**config.mk**
```make
export PLATFORM = asap7
export DESIGN_NAME = window_seq_flat
export DESIGN_NICKNAME = d
export VERILOG_FILES = /design/src/rtl/window_pkg.sv /design/src/rtl/window_seq_if.sv /design/src/rtl/window_seq_sat_counter.sv /design/src/rtl/window_seq.sv /design/src/flat_wrapper.sv
export SDC_FILE = /design/constraint.sdc
export NUM_CORES = 1
export LEC_CHECK = 0
export ABC_AREA = 1
export BUFFER_PORTS_ARGS = -buffer_cell BUFx2_ASAP7_75t_R
export CAP_MARGIN = 30
export CORE_MARGIN = 1.5
export CORE_UTILIZATION = 25
export CORNER = TC
export CTS_CLUSTER_DIAMETER = 40
export DETAILED_ROUTE_END_ITERATION = 16
export MAX_ROUTING_LAYER = M5
export PLACE_DENSITY = 0.52
export SETUP_SLACK_MARGIN = 2.0
export SYNTH_ARGS = -nofsm -noshare
export SYNTH_HDL_FRONTEND = slang
export SYNTH_SLANG_ARGS = --single-unit
```
**constraint.sdc**
```tcl
# times in ps, capacitances in fF
create_clock -name clk -period 583 [get_ports clk]
set_input_delay 58.3 -clock clk [delete_from_list [all_inputs] [get_ports clk]]
set_output_delay 58.3 -clock clk [all_outputs]
set_load 1 [all_outputs]
```
**src/rtl/window_pkg.sv**
```systemverilog
// Shared encodings for the chirp window sequencer and the window it drives.
package window_pkg;

  localparam logic [2:0] ST_IDLE   = 3'd0;
  localparam logic [2:0] ST_ARMED  = 3'd1;
  localparam logic [2:0] ST_SETTLE = 3'd2;
  localparam logic [2:0] ST_ACTIVE = 3'd3;
  localparam logic [2:0] ST_DRAIN  = 3'd4;

  // Strobes between a windowed sample going in and its output coming out.
  localparam int LATENCY = 2;

  typedef enum logic [2:0] {
    S_IDLE   = ST_IDLE,
    S_ARMED  = ST_ARMED,
    S_SETTLE = ST_SETTLE,
    S_ACTIVE = ST_ACTIVE,
    S_DRAIN  = ST_DRAIN
  } state_t;

endpackage

```
**src/rtl/window_seq_if.sv**
```systemverilog
// Sample/control bundle between the receive chain and the window sequencer.
interface window_seq_if #(
  parameter int N      = 1024,
  parameter int SKIP_W = 10,
  parameter int OVR_W  = 8
);
  logic                 run;
  logic                 chirp_start;
  logic                 sample_stb;
  logic [SKIP_W-1:0]    cfg_skip;
  logic                 fft_ready;
  logic                 win_dvalid;
  logic                 win_clk_en;
  logic                 win_en;
  logic                 frame_start;
  logic                 frame_done;
  logic                 busy;
  logic [$clog2(N)-1:0] sample_idx;
  logic [OVR_W-1:0]     overrun_cnt;

  modport master (
    output run, chirp_start, sample_stb, cfg_skip, fft_ready, win_dvalid,
    input  win_clk_en, win_en, frame_start, frame_done, busy, sample_idx, overrun_cnt
  );

  modport slave (
    input  run, chirp_start, sample_stb, cfg_skip, fft_ready, win_dvalid,
    output win_clk_en, win_en, frame_start, frame_done, busy, sample_idx, overrun_cnt
  );
endinterface

```
**src/rtl/window_seq_sat_counter.sv**
```systemverilog
// Saturating up-counter; holds at all-ones until cleared or reset.
module sat_counter #(
  parameter int WIDTH = 8
) (
  input  logic             clk,
  input  logic             srst,
  input  logic             inc,
  input  logic             clr,
  output logic [WIDTH-1:0] count
);
  logic [WIDTH-1:0] cnt_q;

  always_ff @(posedge clk) begin
    if (srst || clr) begin
      cnt_q <= '0;
    end else if (inc && (cnt_q != '1)) begin
      cnt_q <= cnt_q + 1'b1;
    end
  end

  assign count = cnt_q;
endmodule

```
**src/rtl/window_seq.sv**
```systemverilog
// Per-chirp sequencer: skip settling samples, window exactly N strobes,
// then wait for the N windowed outputs before signalling frame completion.
module window_seq
  import window_pkg::*;
#(
  parameter int N      = 1024,
  parameter int SKIP_W = 10,
  parameter int OVR_W  = 8
) (
  input  logic        clk,
  input  logic        srst,
  window_seq_if.slave bus
);
  localparam int IDX_W = $clog2(N);
  localparam int OUT_W = IDX_W + 1;

  state_t            state_q;
  logic [SKIP_W-1:0] skip_cnt_q;
  logic [IDX_W-1:0]  sample_idx_q;
  logic [OUT_W-1:0]  out_cnt_q;
  logic [OUT_W-1:0]  out_cnt_d;
  logic              frame_start_q;
  logic              frame_done_q;
  logic              out_hit;
  logic              ovr_inc;

  assign out_hit   = bus.win_dvalid & bus.sample_stb;
  assign out_cnt_d = out_cnt_q + 1'b1;

  // Any chirp not accepted while the sequencer is enabled counts as an overrun.
  assign ovr_inc = bus.chirp_start &
                   (((state_q == S_ARMED) & bus.run & ~bus.fft_ready) |
                    (state_q inside {S_SETTLE, S_ACTIVE, S_DRAIN}));

  always_ff @(posedge clk) begin
    if (srst) begin
      state_q       <= S_IDLE;
      skip_cnt_q    <= '0;
      sample_idx_q  <= '0;
      out_cnt_q     <= '0;
      frame_start_q <= 1'b0;
      frame_done_q  <= 1'b0;
    end else begin
      frame_start_q <= 1'b0;
      frame_done_q  <= 1'b0;
      if (out_hit && (state_q inside {S_ACTIVE, S_DRAIN})) begin
        out_cnt_q <= out_cnt_d;
      end
      case (state_q)
        S_IDLE: begin
          if (bus.run) state_q <= S_ARMED;
        end
        S_ARMED: begin
          if (!bus.run) begin
            state_q <= S_IDLE;
          end else if (bus.chirp_start && bus.fft_ready) begin
            skip_cnt_q    <= bus.cfg_skip;
            sample_idx_q  <= '0;
            out_cnt_q     <= '0;
            frame_start_q <= 1'b1;
            state_q       <= (bus.cfg_skip != '0) ? S_SETTLE : S_ACTIVE;
          end
        end
        S_SETTLE: begin
          if (bus.sample_stb) begin
            skip_cnt_q <= skip_cnt_q - 1'b1;
            if (skip_cnt_q == SKIP_W'(1)) state_q <= S_ACTIVE;
          end
        end
        S_ACTIVE: begin
          if (bus.sample_stb) begin
            if (sample_idx_q == IDX_W'(N - 1)) begin
              sample_idx_q <= '0;
              state_q      <= S_DRAIN;
            end else begin
              sample_idx_q <= sample_idx_q + 1'b1;
            end
          end
        end
        S_DRAIN: begin
          if (out_hit && (out_cnt_d == OUT_W'(N))) begin
            frame_done_q <= 1'b1;
            state_q      <= bus.run ? S_ARMED : S_IDLE;
          end
        end
        default: state_q <= S_IDLE;
      endcase
    end
  end

  sat_counter #(.WIDTH(OVR_W)) u_ovr (
    .clk   (clk),
    .srst  (srst),
    .inc   (ovr_inc),
    .clr   (1'b0),
    .count (bus.overrun_cnt)
  );

  assign bus.win_clk_en  = bus.sample_stb;
  assign bus.win_en      = (state_q == S_ACTIVE);
  assign bus.busy        = (state_q inside {S_SETTLE, S_ACTIVE, S_DRAIN});
  assign bus.frame_start = frame_start_q;
  assign bus.frame_done  = frame_done_q;
  assign bus.sample_idx  = sample_idx_q;
endmodule

```
**src/flat_wrapper.sv**
```systemverilog
// flat-port wrapper written by rule: the top's interface ports become plain ports
module window_seq_flat import window_pkg::*;
#(
  parameter int N      = 1024,
  parameter int SKIP_W = 10,
  parameter int OVR_W  = 8
)
  (clk, srst, bus_run, bus_chirp_start, bus_sample_stb, bus_cfg_skip, bus_fft_ready, bus_win_dvalid, bus_win_clk_en, bus_win_en, bus_frame_start, bus_frame_done, bus_busy, bus_sample_idx, bus_overrun_cnt);
  window_seq_if #(.N(N), .SKIP_W(SKIP_W), .OVR_W(OVR_W)) bus_i ();
  input  logic clk;
  input  logic srst;
  input wire logic [$bits(bus_i.run)-1:0] bus_run;
  input wire logic [$bits(bus_i.chirp_start)-1:0] bus_chirp_start;
  input wire logic [$bits(bus_i.sample_stb)-1:0] bus_sample_stb;
  input wire logic [$bits(bus_i.cfg_skip)-1:0] bus_cfg_skip;
  input wire logic [$bits(bus_i.fft_ready)-1:0] bus_fft_ready;
  input wire logic [$bits(bus_i.win_dvalid)-1:0] bus_win_dvalid;
  output wire logic [$bits(bus_i.win_clk_en)-1:0] bus_win_clk_en;
  output wire logic [$bits(bus_i.win_en)-1:0] bus_win_en;
  output wire logic [$bits(bus_i.frame_start)-1:0] bus_frame_start;
  output wire logic [$bits(bus_i.frame_done)-1:0] bus_frame_done;
  output wire logic [$bits(bus_i.busy)-1:0] bus_busy;
  output wire logic [$bits(bus_i.sample_idx)-1:0] bus_sample_idx;
  output wire logic [$bits(bus_i.overrun_cnt)-1:0] bus_overrun_cnt;
  assign bus_i.run = bus_run;
  assign bus_i.chirp_start = bus_chirp_start;
  assign bus_i.sample_stb = bus_sample_stb;
  assign bus_i.cfg_skip = bus_cfg_skip;
  assign bus_i.fft_ready = bus_fft_ready;
  assign bus_i.win_dvalid = bus_win_dvalid;
  assign bus_win_clk_en = bus_i.win_clk_en;
  assign bus_win_en = bus_i.win_en;
  assign bus_frame_start = bus_i.frame_start;
  assign bus_frame_done = bus_i.frame_done;
  assign bus_busy = bus_i.busy;
  assign bus_sample_idx = bus_i.sample_idx;
  assign bus_overrun_cnt = bus_i.overrun_cnt;
  window_seq #(.N(N), .SKIP_W(SKIP_W), .OVR_W(OVR_W)) u_core (.clk(clk), .srst(srst), .bus(bus_i));
endmodule
```
# [Word level (Yosys, flattened, before mapping)]
# Cells that the tools add are included.
[op_classes] addsub=4 n_eq_ne=17 muxes=26 bitwise_logic=9 n_reduce_logical=15
[ops] cell="$mux W10" count=7
[ops] cell="$mux W11" count=4
[ops] cell="$pmux W10 S2" count=2
[ops] cell="$mux W3" count=8
[ops] cell="$pmux W3 S5" count=1
[ops] cell="$ne A2 B2 Y1 const B" count=6
[ops] cell="$add A11 B1 Y11 const B" count=1
[ops] cell="$eq A11 B11 Y1 const B" count=1
[ops] cell="$add A10 B1 Y10 const B" count=1
[ops] cell="$eq A10 B1 Y1 const B" count=1
[ops] cell="$eq A10 B10 Y1 const B" count=1
[ops] cell="$reduce_bool A10 Y1" count=1
[ops] cell="$sub A10 B1 Y10 const B" count=1
[ops] cell="$add A8 B1 Y8 const B" count=1
[ops] cell="$ne A8 B8 Y1 const B" count=1
[ops] cell="$reduce_and A4 Y1" count=2
[ops] cell="$reduce_and A7 Y1" count=1
[ops] cell="$eq A3 B2 Y1 const B" count=2
[ops] cell="$reduce_bool A2 Y1" count=3
[ops] cell="$and A1 B1 Y1" count=4
[ops] cell="$logic_and A1 B1 Y1" count=4
[ops] cell="$mux W1" count=4
[ops] cell="$ne A2 B1 Y1 const B" count=2
[ops] cell="$not A1 Y1" count=4
[ops] cell="other kinds (8)" count=8
[totals] reg_bits=44 in_bits=17 output_inout_bits=23 word_cells=78

# [Logic depth before layout (Yosys ltp)]
# Gate-level depths: netlist of the first run.
[logic_depth] depth_word=7 depth_mapped=10 mapped_depth_nobuf=9

# [Modules after synthesis]
# A second synthesis of the first run with hierarchy kept.
[hier_totals] hier_cells=349 area_unflattened_um2=42.588
[by_module_without_submodules] module="window_seq" instances=1 cells_per_inst=284 area_each_um2=34.394 seq_area_each_um2=10.498
[by_module_without_submodules] module="sat_counter" instances=1 cells_per_inst=65 area_each_um2=8.194 seq_area_each_um2=2.333

# [Worst setup path after synthesis of the first run]
# No wires, ideal clock.
[synth_path] kind="reg2reg" startpoint="reg u_core.state_q[2]" endpoint="reg u_core.skip_cnt_q[5]" setup_time_ps=21.6 arrival_ps=245.4 required_time_ps=561.4 slack_ps=316.1 path_stages_with_launch=9 n_path_buf=2 period_less_slack_ps=266.9 path_cell_list="DFFHQNx1 -> INVx5 -> NOR2x2 -> NAND2x1 -> BUFx6f -> BUFx3 -> AOI21x1 -> OR3x1 -> AOI21x1"
[synth_via] elab_chain_len=3 word_cells_on_any_way=8 classes_between="5 x eq/ne; 1 x mux; 2 x reduce/logical"
[synth_lines] item="start: declaration" line="window_seq.sv:17" text="state_t state_q;"
[synth_lines] item="start signal: assignment" line="window_seq.sv:61" text="state_q <= (bus.cfg_skip != '0) ? S_SETTLE : S_ACTIVE;"
[synth_lines] item="start signal: assignment" line="window_seq.sv:83" text="state_q <= bus.run ? S_ARMED : S_IDLE;"
[synth_lines] item="$eq A3 B2 Y1 or $eq A3 B1 Y1 (tied branches)" line="window_seq.sv:49" text="case (state_q)"
[synth_lines] item="$ne A2 B2 Y1 (no line) or $reduce_bool A2 Y1 (tied branches)"
[synth_lines] item="$reduce_and A4 Y1 (no line)"
[synth_lines] item="end signal: assignment" line="window_seq.sv:57" text="skip_cnt_q <= bus.cfg_skip;"
[synth_lines] item="end signal: assignment" line="window_seq.sv:66" text="skip_cnt_q <= skip_cnt_q - 1'b1;"
[synth_lines] item="end: declaration" line="window_seq.sv:18" text="logic [SKIP_W-1:0] skip_cnt_q;"
# Parallel ways exist; a longest one is shown, timed or not.
# A chain may end at the register's enable or synchronous reset.

# [Worst setup path after layout of the first run]
[layout_path] startpoint="reg u_core.state_q[1]" endpoint="reg u_core.skip_cnt_q[9]"
# Same word-level chain as after synthesis.

==> results.md, run 1 <==
- Max FO, Critical Path: 20
- Layout Skew: 3.96 ps
- Fraction of registers with async set/reset: 0%
- Worst hold endpoint: u_core.skip_cnt_q[7]
- RSZ-0062 raised after global routing: false
- Routability cong.: 0.549
- CP bufs+invs: 2
- Die width: 16.2 um
- CP max stage cell: DFFHQNx1
- VDD IR max: 1820 uV
- Worst-Skew Late Latency: 58 ps
- Crit path required time: 628 ps
- ANT nets after route: 0
- Clock buffer depth: 2
- Slack of the critical path: 214 ps
- Root Driver: BUFx4
- Core Region: 170 um2
- CP Class: reg2reg
- Final instance area: 48.8 um2
- # port buffers: 39
- Share of cells above drive strength 1: 27.8%
- GRT Util Overall: 4.85%
- Initial DRC Count: 33
- Final Net Count: 412
- Flop-to-flop setup slack: 214 ps
- CTS tree: built
- Place WS: 213 ps
- Largest net degree at the start of global routing: 21
- Final Routed Wirelength: 788 um
- Startpoint types: flip-flop
- First-pass GRT wire length: 1.27 mm
- Antenna diode count: 0
- Commonest non-fill, non-tap cells in the layout: 49 x INVx1, 44 x DFFHQNx1, 42 x NOR2x1, 40 x NAND2x1, 39 x BUFx2
- R2R depth: 9
- Routed vias: 2716
- Post-synth design cell area: 43.3 um2
- Total grt overflow: 0
- Worst Hold Depth: 4
- Crit-path cells: NOR2x2 > NAND2x1 > BUFx3 > NOR2x2 > NOR2x2 > INVx2 > NAND2x1 > OAI21x1 > NOR2x1
- Worst path top cell family by delay: simple AND/OR/NAND/NOR gates
- Clock-pin slew on the worst setup and hold paths: 26 ps
- Number of cells upsized or downsized after cts: 0
- Commonest non-fill, non-tap cell in the layout: INVx1
- Avg WL per Cell: 1.60 um
- Clk sinks: 44
- Setup TNS: 0 ps
- Reg-to-Reg End: u_core.skip_cnt_q[9]
- Most frequent CP cell: NOR2x2
- Critical R2R Launch: u_core.state_q[1]
- Final period utilization: 63.4%
- Placed insts: 484
- Number of global-route vias before repair: 2728
- Sequential fraction of the synthesis area: 29.6%
- Area delta synth->final: 12.6%
- Drt drc: 0
- Io pins: 40
- Post-Syn Nets: 377
- Worst hold slack: 37.7 ps
- Peak Freq: 2710 MHz
- Worst EP arrival: 415 ps
- Cts bufs inserted: 5
- Fin. Hold Viols: 0
- Post-CTS setup buffers: 0
- Vias/cell: 5.53
- CP Capture Type: flip-flop
- CTS H-tree lvls: 2
- Unique masters post-synth: 33
- Fin crit period: 369 ps
- Register bit total from synthesis: 44
- Final Instance Count excl. Fillers: 491
- Area after DPL: 47.6 um2
- Detailed Place HPWL: 631 um
- # hold bufs at CTS: 0
- Slew of the pin with the lowest slew margin: 133 ps
- Leak Pwr: 40.6 nW
- FP Rows: 48
- Worst rel slew slack: 58.3%
- Ys flop type: DFFHQNx1
- Die span in y: 16.2 um
- Post-Syn Instances: 360
- Initial Utilization: 25.5%
- Synth warnings: 1
- Worst hold path startpoint: bus_cfg_skip[7]
- Die footprint: 261 um2
- Worst path max stage delay: 102 ps
- Hold Crit Class: in2reg
- Outcome: finished clean
- Final setup fails: 0
- Max Cap Violations: 0
- Count of pins over their slew limit: 0
- Drt first pass iters: 3
- Power Density: 6750 nW/um2
- Syn_area_per_cell: 0.120 um2
-- how the worst max path moves through the flow --
| stage | startpoint | endpoint | slack [ps] | cells past startpoint |
|---|---|---|---|---|
| floorplan | u_core.state_q[2] | u_core.skip_cnt_q[5] | 316 | 8 |
| global placement | u_core.state_q[1] | u_core.skip_cnt_q[9] | 218 | 9 |
| detailed placement | u_core.state_q[1] | u_core.skip_cnt_q[9] | 213 | 9 |
| CTS | u_core.state_q[1] | u_core.skip_cnt_q[9] | 214 | 9 |
| global route | u_core.state_q[1] | u_core.skip_cnt_q[9] | 197 | 9 |
| finish | u_core.state_q[1] | u_core.skip_cnt_q[9] | 214 | 9 |
-- cell type report --
cell class / count / area (um2)
multi-input combinational: 247 / 26.3
sequential: 44 / 12.8
timing repair buffer: 40 / 2.93
tap: 96 / 2.80
clock buffer: 7 / 1.15
fill: 830 / 121
inverter: 57 / 2.70
-- per-stage QoR --
step	power [W]	utilization, %
2_1_floorplan	0.000255	-
3_5_place_dp	0.000264	28.0
5_1_grt	0.000342	28.7
6_report	0.000329	28.7
4_1_cts	0.000333	28.7
3_3_place_gp	0.000263	28.0
-- layer usage --
layer | track usage [%] | part of all wire [%] | wire length (um) | up-vias
M4 | 1.13 | 4.9 | 39 | 25
M2 | 8.54 | 45 | 355 | 1420
M5 | 1.51 | 4.2 | 33 | 0
M6 | - | 0 | 0 | 0
M3 | 7.03 | 46 | 359 | 60
M1 | - | - | - | 1211
M7 | - | 0 | 0 | -
-- registers in the layout (all words and copies together), names as in the netlist --
register	flops
u_core.bus.frame_done	1
u_core.bus.frame_start	1
u_core.bus.sample_idx	10
u_core.out_cnt_q	11
u_core.skip_cnt_q	10
u_core.state_q	3
u_core.u_ovr.count	8
-- tightest hold or removal path, delay by kind of cell --
family	cells	cell delay, ps
compound gates	2	28
buf+inv	2	24
-- synthesized netlist by cell type, types with 7 or more instances --
library cell	count	area [um2]
AND2x2	18	1.57
AND3x1	14	1.22
AO21x1	18	1.57
AOI21x1	25	2.92
DFFHQNx1	44	12.8
INVx1	49	2.14
NAND2x1	40	3.50
NAND3x1	9	1.44
NOR2x1	42	3.67
NOR2x2	7	1.02
OA21x2	8	0.816
OAI21x1	28	3.27
XOR2x2	8	1.28
-- power by group --
part           switching, W  internal, W
sequential        0.0000135     0.000105
combinational     0.0000835    0.0000564
clock             0.0000307    0.0000398
-- logic make-up (layout without fill, tap and decap cells) --
logic type	count (synthesis)	after routing	synth area share, %
and+or+nand+nor	152	152	35.3
buffers and inverters	69	104	9.56
xor gates and xnor gates	8	8	2.96
AOI/OAI and AO/OA	87	87	22.5
DFF	44	44	29.6
No activity file was read; power rests on OpenSTA's default activity.
==> run 2, diff against run 1 <==
==> constraint.sdc (replaced) <==
# times in ps, capacitances in fF
create_clock -name clk -period 350 [get_ports clk]
set_input_delay 35 -clock clk [delete_from_list [all_inputs] [get_ports clk]]
set_output_delay 35 -clock clk [all_outputs]
set_load 1 [all_outputs]
==> run 2 against run 1 <==
Non-clock buffer count is 4 higher. First-iteration DRC count decreased by 3.0%. Clock skew is 0.14 ps higher. Core utilization grew 0.20 points. Die area unchanged.
==> results.md, run 2 (synthesis gave the netlist of run 1 again) <==
- Commonest non-fill, non-tap cell in the layout: INVx1
- Drt drc: 0 (unchanged)
- Final period utilization: 89.1% (+26 points)
- Detailed Place HPWL: 638 um (+1.2%)
- Max FO, Critical Path: 19 (-5.0%)
- # hold bufs at CTS: 0 (unchanged)
- FP Rows: 48 (unchanged)
- Clock-pin slew on the worst setup and hold paths: 29 ps (+3 ps)
- Wire length on M4: 38 um (-2.6%)
- Vias/cell: 5.61 (+1.4%)
- Placed insts: 488 (+0.83%)
- Cts bufs inserted: 5 (unchanged)
- Die span in y: 16.2 um (unchanged)
- Flop-to-flop setup slack: 38 ps (-176 ps)
- Max Cap Violations: 0 (unchanged)
- Antenna diode count: 0 (unchanged)
- VDD IR max: 3790 uV (+110%)
- GRT Util Overall: 4.87% (+0.021 points)
- Worst rel slew slack: 58.9% (+0.59 points)
- RSZ-0062 raised after global routing: false
- Die footprint: 261 um2 (unchanged)
- Total grt overflow: 0 (unchanged)
- Die width: 16.2 um (unchanged)
- CP startpoint: u_core.state_q[2]
- Commonest non-fill, non-tap cells in the layout: 49 x INVx1, 44 x DFFHQNx1, 42 x NOR2x1, 40 x NAND2x1, 39 x BUFx2
- Setup TNS: 0 ps (unchanged)
- R2R depth: 10 (+1)
- Peak Freq: 3200 MHz (+18%)
- Worst-Skew Late Latency: 59 ps (about the same)
- Share of cells above drive strength 1: 28.7% (+0.90 points)
- Power Total: 0.000546 W (+66%)
- Avg WL per Cell: 1.59 um (-0.88%)
- Final setup fails: 0 (unchanged)
- Initial DRC Count: 32 (-3.0%)
- Io pins: 40 (unchanged)
- Largest register FFs: 11 (unchanged)
- Leak Pwr: 41.1 nW (+1.2%)
- Clock buffer depth: 2 (unchanged)
- Fin. Hold Viols: 0 (unchanged)
- Post-CTS setup buffers: 0 (unchanged)
- Number of cells upsized or downsized after cts: 0 (unchanged)
- CP Capture Type: flip-flop
- Number of global-route vias before repair: 2712 (-0.59%)
- Largest net degree at the start of global routing: 20 (-4.8%)
- Startpoint types: flip-flop
- Area delta synth->final: 13.3%
- CTS tree: built
- Slew of the pin with the lowest slew margin: 131 ps (-1.90 ps)
- Worst EP arrival: 358 ps (-57 ps)
- CTS H-tree lvls: 2 (unchanged)
- # port buffers: 39 (unchanged)
- Place WS: 39.4 ps (-174 ps)
- M3 wire length: 372 um (+3.6%)
- Critical R2R Launch: u_core.state_q[2]
- Final Instance Count excl. Fillers: 496 (+1.0%)
- ANT nets after route: 0 (unchanged)
- Outcome: finished clean
- Drt first pass iters: 4 (+1)
- Wire length on M2: 344 um (-3.1%)
- Fillers: 807 (-2.8%)
- Root Driver: BUFx4
- Critical Path End: u_core.state_q[1]
- Layout Skew: 4.10 ps (+0.138 ps)
- First-pass GRT wire length: 1.27 mm (-0.16%)
- Hold Crit Class: in2reg
- Power Density: 11100 nW/um2 (+65%)
- Fin crit period: 312 ps (-57.5 ps)
- Count of pins over their slew limit: 0 (unchanged)
- Core Region: 170 um2 (unchanged)
- Routed vias: 2781 (+2.4%)
- Routability cong.: 0.541 (-1.5%)
- Final Net Count: 416 (+0.97%)
- Largest reg by FF count: u_core.out_cnt_q
- Initial Utilization: 25.5% (unchanged)
- Clk sinks: 44 (unchanged)
- Crit path required time: 396 ps (-232 ps)
- CP Class: reg2reg
- Reg-to-Reg End: u_core.state_q[1]
- Final Routed Wirelength: 789 um (+0.13%)
- Slack of the critical path: 38.0 ps (-176 ps)
run 2: report_power, final:
part / switching [W] / internal, W / total, W
Combinational: 0.000143 / 0.0000959 / 0.000239
Clock: 0.0000554 / 0.0000576 / 0.000113
Sequential: 0.0000195 / 0.000175 / 0.000194
Total: 0.000218 / 0.000328 / 0.000546
run 2: metrics by stage:
step                      hold WS (ps)  util, %  area (um2)
after floorplan                   52.2        -        43.3
after global placement            53.6     28.2        48.0
after detailed placement          54.0     28.2        48.0
after CTS                         12.2     28.9        49.1
after global routing              11.7     28.9        49.1
final                             15.0     28.9        49.1
run 2: final cells by class:
| class | instances | area (um2) | share of cell area (%) |
|---|---|---|---|
| Tap cell | 96 | 2.80 | 5.70 |
| Multi-Input combinational cell | 247 | 26.3 | 53.7 |
| Clock buffer | 6 | 0.948 | 1.93 |
| Timing Repair Buffer | 44 | 3.28 | 6.68 |
| Inverter | 57 | 2.70 | 5.49 |
| Sequential cell | 44 | 12.8 | 26.1 |
| Clock inverter | 2 | 0.190 | 0.386 |
run 2: worst min path at each step:
stage,cells after the start,from,slack (ps),end
after CTS,4,bus_cfg_skip[7],12,u_core.skip_cnt_q[7]
after floorplan,1,u_core.out_cnt_q[3],52,u_core.out_cnt_q[3]
after detailed placement,1,u_core.out_cnt_q[3],54,u_core.out_cnt_q[3]
after global routing,4,bus_cfg_skip[7],12,u_core.skip_cnt_q[7]
final,4,bus_cfg_skip[7],15,u_core.skip_cnt_q[7]
after global placement,1,u_core.out_cnt_q[3],54,u_core.out_cnt_q[3]
run 2: layer usage:
layer	GRT usage, %	vias up	share of wire [%]
M1	-	1220	-
M5	1.57	0	4.2
M6	-	0	0
M4	1.15	24	4.8
M3	7.15	67	47
M2	8.41	1470	44
M7	-	-	0
run 2: critical path, stage by stage, from the launching register on:
cell	delay (ps)
DFFHQNx1	80
INVx5	21
NOR2x2	19
NAND2x1	26
BUFx3	49
INVx3	22
OAI21x1	16
NAND2x1	17
OAI21x1	16
NAND2x1	13
NOR2x1	14
==> run 3, diff against run 2 <==
--- a/config.mk
+++ b/config.mk
@@ -5,7 +5,6 @@
 export SDC_FILE = /design/constraint.sdc
 export NUM_CORES = 1
 export LEC_CHECK = 0
-export ABC_AREA = 1
 export BUFFER_PORTS_ARGS = -buffer_cell BUFx2_ASAP7_75t_R
 export CAP_MARGIN = 30
 export CORE_MARGIN = 1.5
==> run 3 against run 2 <==
Global-route usage rose by 0.90 points. Worst setup slack improved by 5.4 ps. Clock power fell by 7%. Core utilization rose by 0.12 points. Clock skew fell by 0.99 ps. Highest routed layer unchanged. Largest power group is now registers. Final area fell by 12%. Wire length rose by 3.0%. Via count rose by 1.0%. Critical path depth fell by 5. Critical endpoint is now bus_busy. Critical path type is now reg2out. Non-clock buffer count rose by 2. Synthesized cell count fell by 17%.
==> results.md, run 3 <==
- Top cell type's share of synthesized area: 33.9% (+4.3 points)
- Vias/cell: 6.59 (+18%)
- Final Routed Wirelength: 813 um (+3.0%)
- Post-Syn Nets: 316 (-16%)
- Register bit total from synthesis: 44 (unchanged)
- CTS tree: built
- Routed vias: 2809 (+1.0%)
- Detailed Place HPWL: 619 um (-3.0%)
- Ys flop type: DFFHQNx1
- Top cells by count, synth: 44 x DFFHQNx1, 34 x INVx1, 23 x AO21x1
- Fraction of registers with async set/reset: 0% (unchanged)
- CP max stage cell: DFFHQNx1
- Peak Freq: 3260 MHz (+1.8%)
- Crit path required time: 315 ps (-81 ps)
- Io pins: 40 (unchanged)
- Clk sinks: 44 (unchanged)
- CP startpoint: u_core.state_q[1]
- Largest reg by FF count: u_core.out_cnt_q
- Antenna diode count: 0 (unchanged)
- # port buffers: 39 (unchanged)
- CP Capture Type: primary output
- Hold Crit Class: in2reg
- Final period utilization: 87.6% (-1.5 points)
- CTS H-tree lvls: 2 (unchanged)
- Top-count cell post-synth: DFFHQNx1
- GRT Util Overall: 5.76% (+0.90 points)
- Max FO, Critical Path: 6 (-13)
- Sequential fraction of the synthesis area: 33.9% (+4.3 points)
- Final Net Count: 352 (-15%)
- Slew of the pin with the lowest slew margin: 123 ps (-8.60 ps)
- Worst-Skew Late Latency: 59 ps (about the same)
- Syn_area_per_cell: 0.127 um2 (+5.2%)
- FP Rows: 45 (-6.3%)
- Worst rel slew slack: 61.6% (+2.7 points)
- RSZ-0062 raised after global routing: false
- Max Cap Violations: 0 (unchanged)
- Flop-to-flop setup slack: 48 ps (+10 ps)
- Commonest non-fill, non-tap cells in the layout: 44 x DFFHQNx1, 39 x BUFx2, 34 x INVx1, 23 x AO21x1, 17 x AND3x1
- Post-Syn Instances: 299 (-17%)
- First-pass GRT wire length: 1.31 mm (+2.9%)
- Root Driver: BUFx4
- Post-synth design cell area: 37.9 um2 (-13%)
- ANT nets after route: 0 (unchanged)
- Die span in y: 15.3 um (-5.3%)
- Largest net degree at the start of global routing: 18 (-10%)
- Synth area leaders: DFFHQNx1 34%, AO21x1 5.3%, AND3x1 3.9%, INVx1 3.9%, OAI21x1 3.7%
- Largest register FFs: 11 (unchanged)
- Critical Path End: bus_busy
- Commonest non-fill, non-tap cell in the layout: DFFHQNx1
- Drt first pass iters: 4 (unchanged)
- Routability cong.: 0.571 (+5.6%)
- Die width: 15.3 um (-5.3%)
- Drt drc: 0 (unchanged)
- Leak Pwr: 38.0 nW (-7.5%)
- Synth warnings: 1 (unchanged)
- Fin. Hold Viols: 0 (unchanged)
- Total grt overflow: 0 (unchanged)
- Die footprint: 234 um2 (-10%)
- Final core utilization: 29.0% (+0.12 points)
- Unique masters post-synth: 34 (+3.0%)
- Reg-to-Reg End: u_core.skip_cnt_q[9]
- Area delta synth->final: 14.1%
- Worst path max stage delay: 76 ps (-4 ps)
- Fin crit period: 307 ps (-5.39 ps)
- Synth area leader: DFFHQNx1
- Core Region: 149 um2 (-12%)
- Avg WL per Cell: 1.91 um (+20%)
- Startpoint types: flip-flop
- Initial DRC Count: 73 (+130%)
- M3 wire length: 380 um (+2.2%)
- Outcome: finished clean
- Crit-path cells: BUFx3 > NAND2x1 > NOR2x1 > AO21x1 > BUFx2
- Worst Hold Depth: 3 (-1)
- Setup TNS: 0 ps (unchanged)
- VDD IR max: 2020 uV (-47%)
- Critical R2R Launch: u_core.state_q[2]
- CP Class: reg2out
- Layout Skew: 3.11 ps (-0.986 ps)
- Post-CTS setup buffers: 0 (unchanged)
- Wire length on M4: 60 um (+58%)
- Power Density: 10500 nW/um2 (-5.4%)
- Clock-pin slew on the worst setup and hold paths: 27 ps (-2 ps)
- Number of global-route vias before repair: 2644 (-2.5%)
- Cts bufs inserted: 5 (unchanged)
- Count of pins over their slew limit: 0 (unchanged)
- Wire length on M2: 330 um (-4.1%)
- Initial Utilization: 25.4% (-0.058 points)
- Clock buffer depth: 2 (unchanged)
- R2R depth: 5 (-5)
- Share of cells above drive strength 1: 33.0% (+4.3 points)
- Worst EP arrival: 272 ps (-87 ps)
- Number of cells upsized or downsized after cts: 0 (unchanged)
- Final setup fails: 0 (unchanged)
- # hold bufs at CTS: 0 (unchanged)
run 3: changes by cell type after synthesis, sizes merged, moves of 7 or more:
| cell | previous run | this run |
|---|---|---|
| OR5 | 0 | 7 |
| OR4 | 0 | 7 |
| NAND2 | 43 | 15 |
| XOR2 | 8 | 1 |
| AND2 | 20 | 12 |
| AND4 | 3 | 10 |
| OR3 | 4 | 16 |
| OAI21 | 28 | 12 |
| NOR2 | 49 | 14 |
| AND5 | 0 | 9 |
| INV | 57 | 36 |
| AOI21 | 25 | 9 |
| NAND3 | 9 | 1 |
run 3: where the power goes:
part / total [W] / switching, W / internal, W / leakage [nW]
logic: 0.000164 / 0.0000946 / 0.0000697 / 27.0
registers: 0.000185 / 0.0000152 / 0.000169 / 9.67
clock network: 0.000105 / 0.0000535 / 0.0000517 / 1.34
run 3: critical path, delay by kind of cell (launching register included):
family	cells	cell delay (ps)
flops	1	76
buf+inv	2	57
simple gates	2	47
compound gates	1	32
run 3: worst min-delay path by stage:
stage	from	to	slack, ps
floorplan	bus_cfg_skip[3]	u_core.skip_cnt_q[3]	49
global placement	u_core.out_cnt_q[4]	u_core.out_cnt_q[4]	54
detailed placement	u_core.out_cnt_q[4]	u_core.out_cnt_q[4]	53
CTS	bus_cfg_skip[3]	u_core.skip_cnt_q[3]	5
global route	bus_cfg_skip[3]	u_core.skip_cnt_q[3]	6
finish	bus_cfg_skip[3]	u_core.skip_cnt_q[3]	6
run 3: metrics by stage:
step	cell area [um2]	setup slack (ps)	std cells	hold WS, ps	power [W]
floorplan	37.8	90.4	299	49.4	0.000339
global route	43.2	27.4	426	5.55	0.000472
global placement	42.2	54.4	418	53.7	0.000356
CTS	43.2	40.7	426	4.64	0.000457
detailed placement	42.2	51.1	418	53.4	0.000356
finish	43.2	43.4	426	6.15	0.000454
run 3: per-layer routing:
| layer | global-route usage (%) | up-vias | share of wire (%) |
|---|---|---|---|
| M3 | 8.38 | 121 | 47 |
| M1 | - | 1134 | - |
| M2 | 9.65 | 1523 | 41 |
| M6 | - | 0 | 0 |
| M5 | 1.98 | 0 | 5.2 |
| M4 | 1.69 | 31 | 7.4 |
| M7 | - | - | 0 |
run 3: layout make-up:
type / count / area [um2]
Inverter: 36 / 1.60
Timing Repair Buffer: 46 / 3.46
Multi-Input combinational cell: 202 / 21.6
Clock inverter: 1 / 0.102
Fill cell: 699 / 106
Clock buffer: 7 / 0.919
Tap cell: 90 / 2.62
Sequential cell: 44 / 12.8
run 3: kinds of logic (layout without fill, tap and decap cells):
family | Yosys count | count (layout) | share of synthesized area [%]
simple gates | 119 | 119 | 30.3
xor+xnor | 6 | 6 | 2.54
compound gates | 77 | 77 | 24.3
buf+inv | 53 | 90 | 8.94
flops | 44 | 44 | 33.9
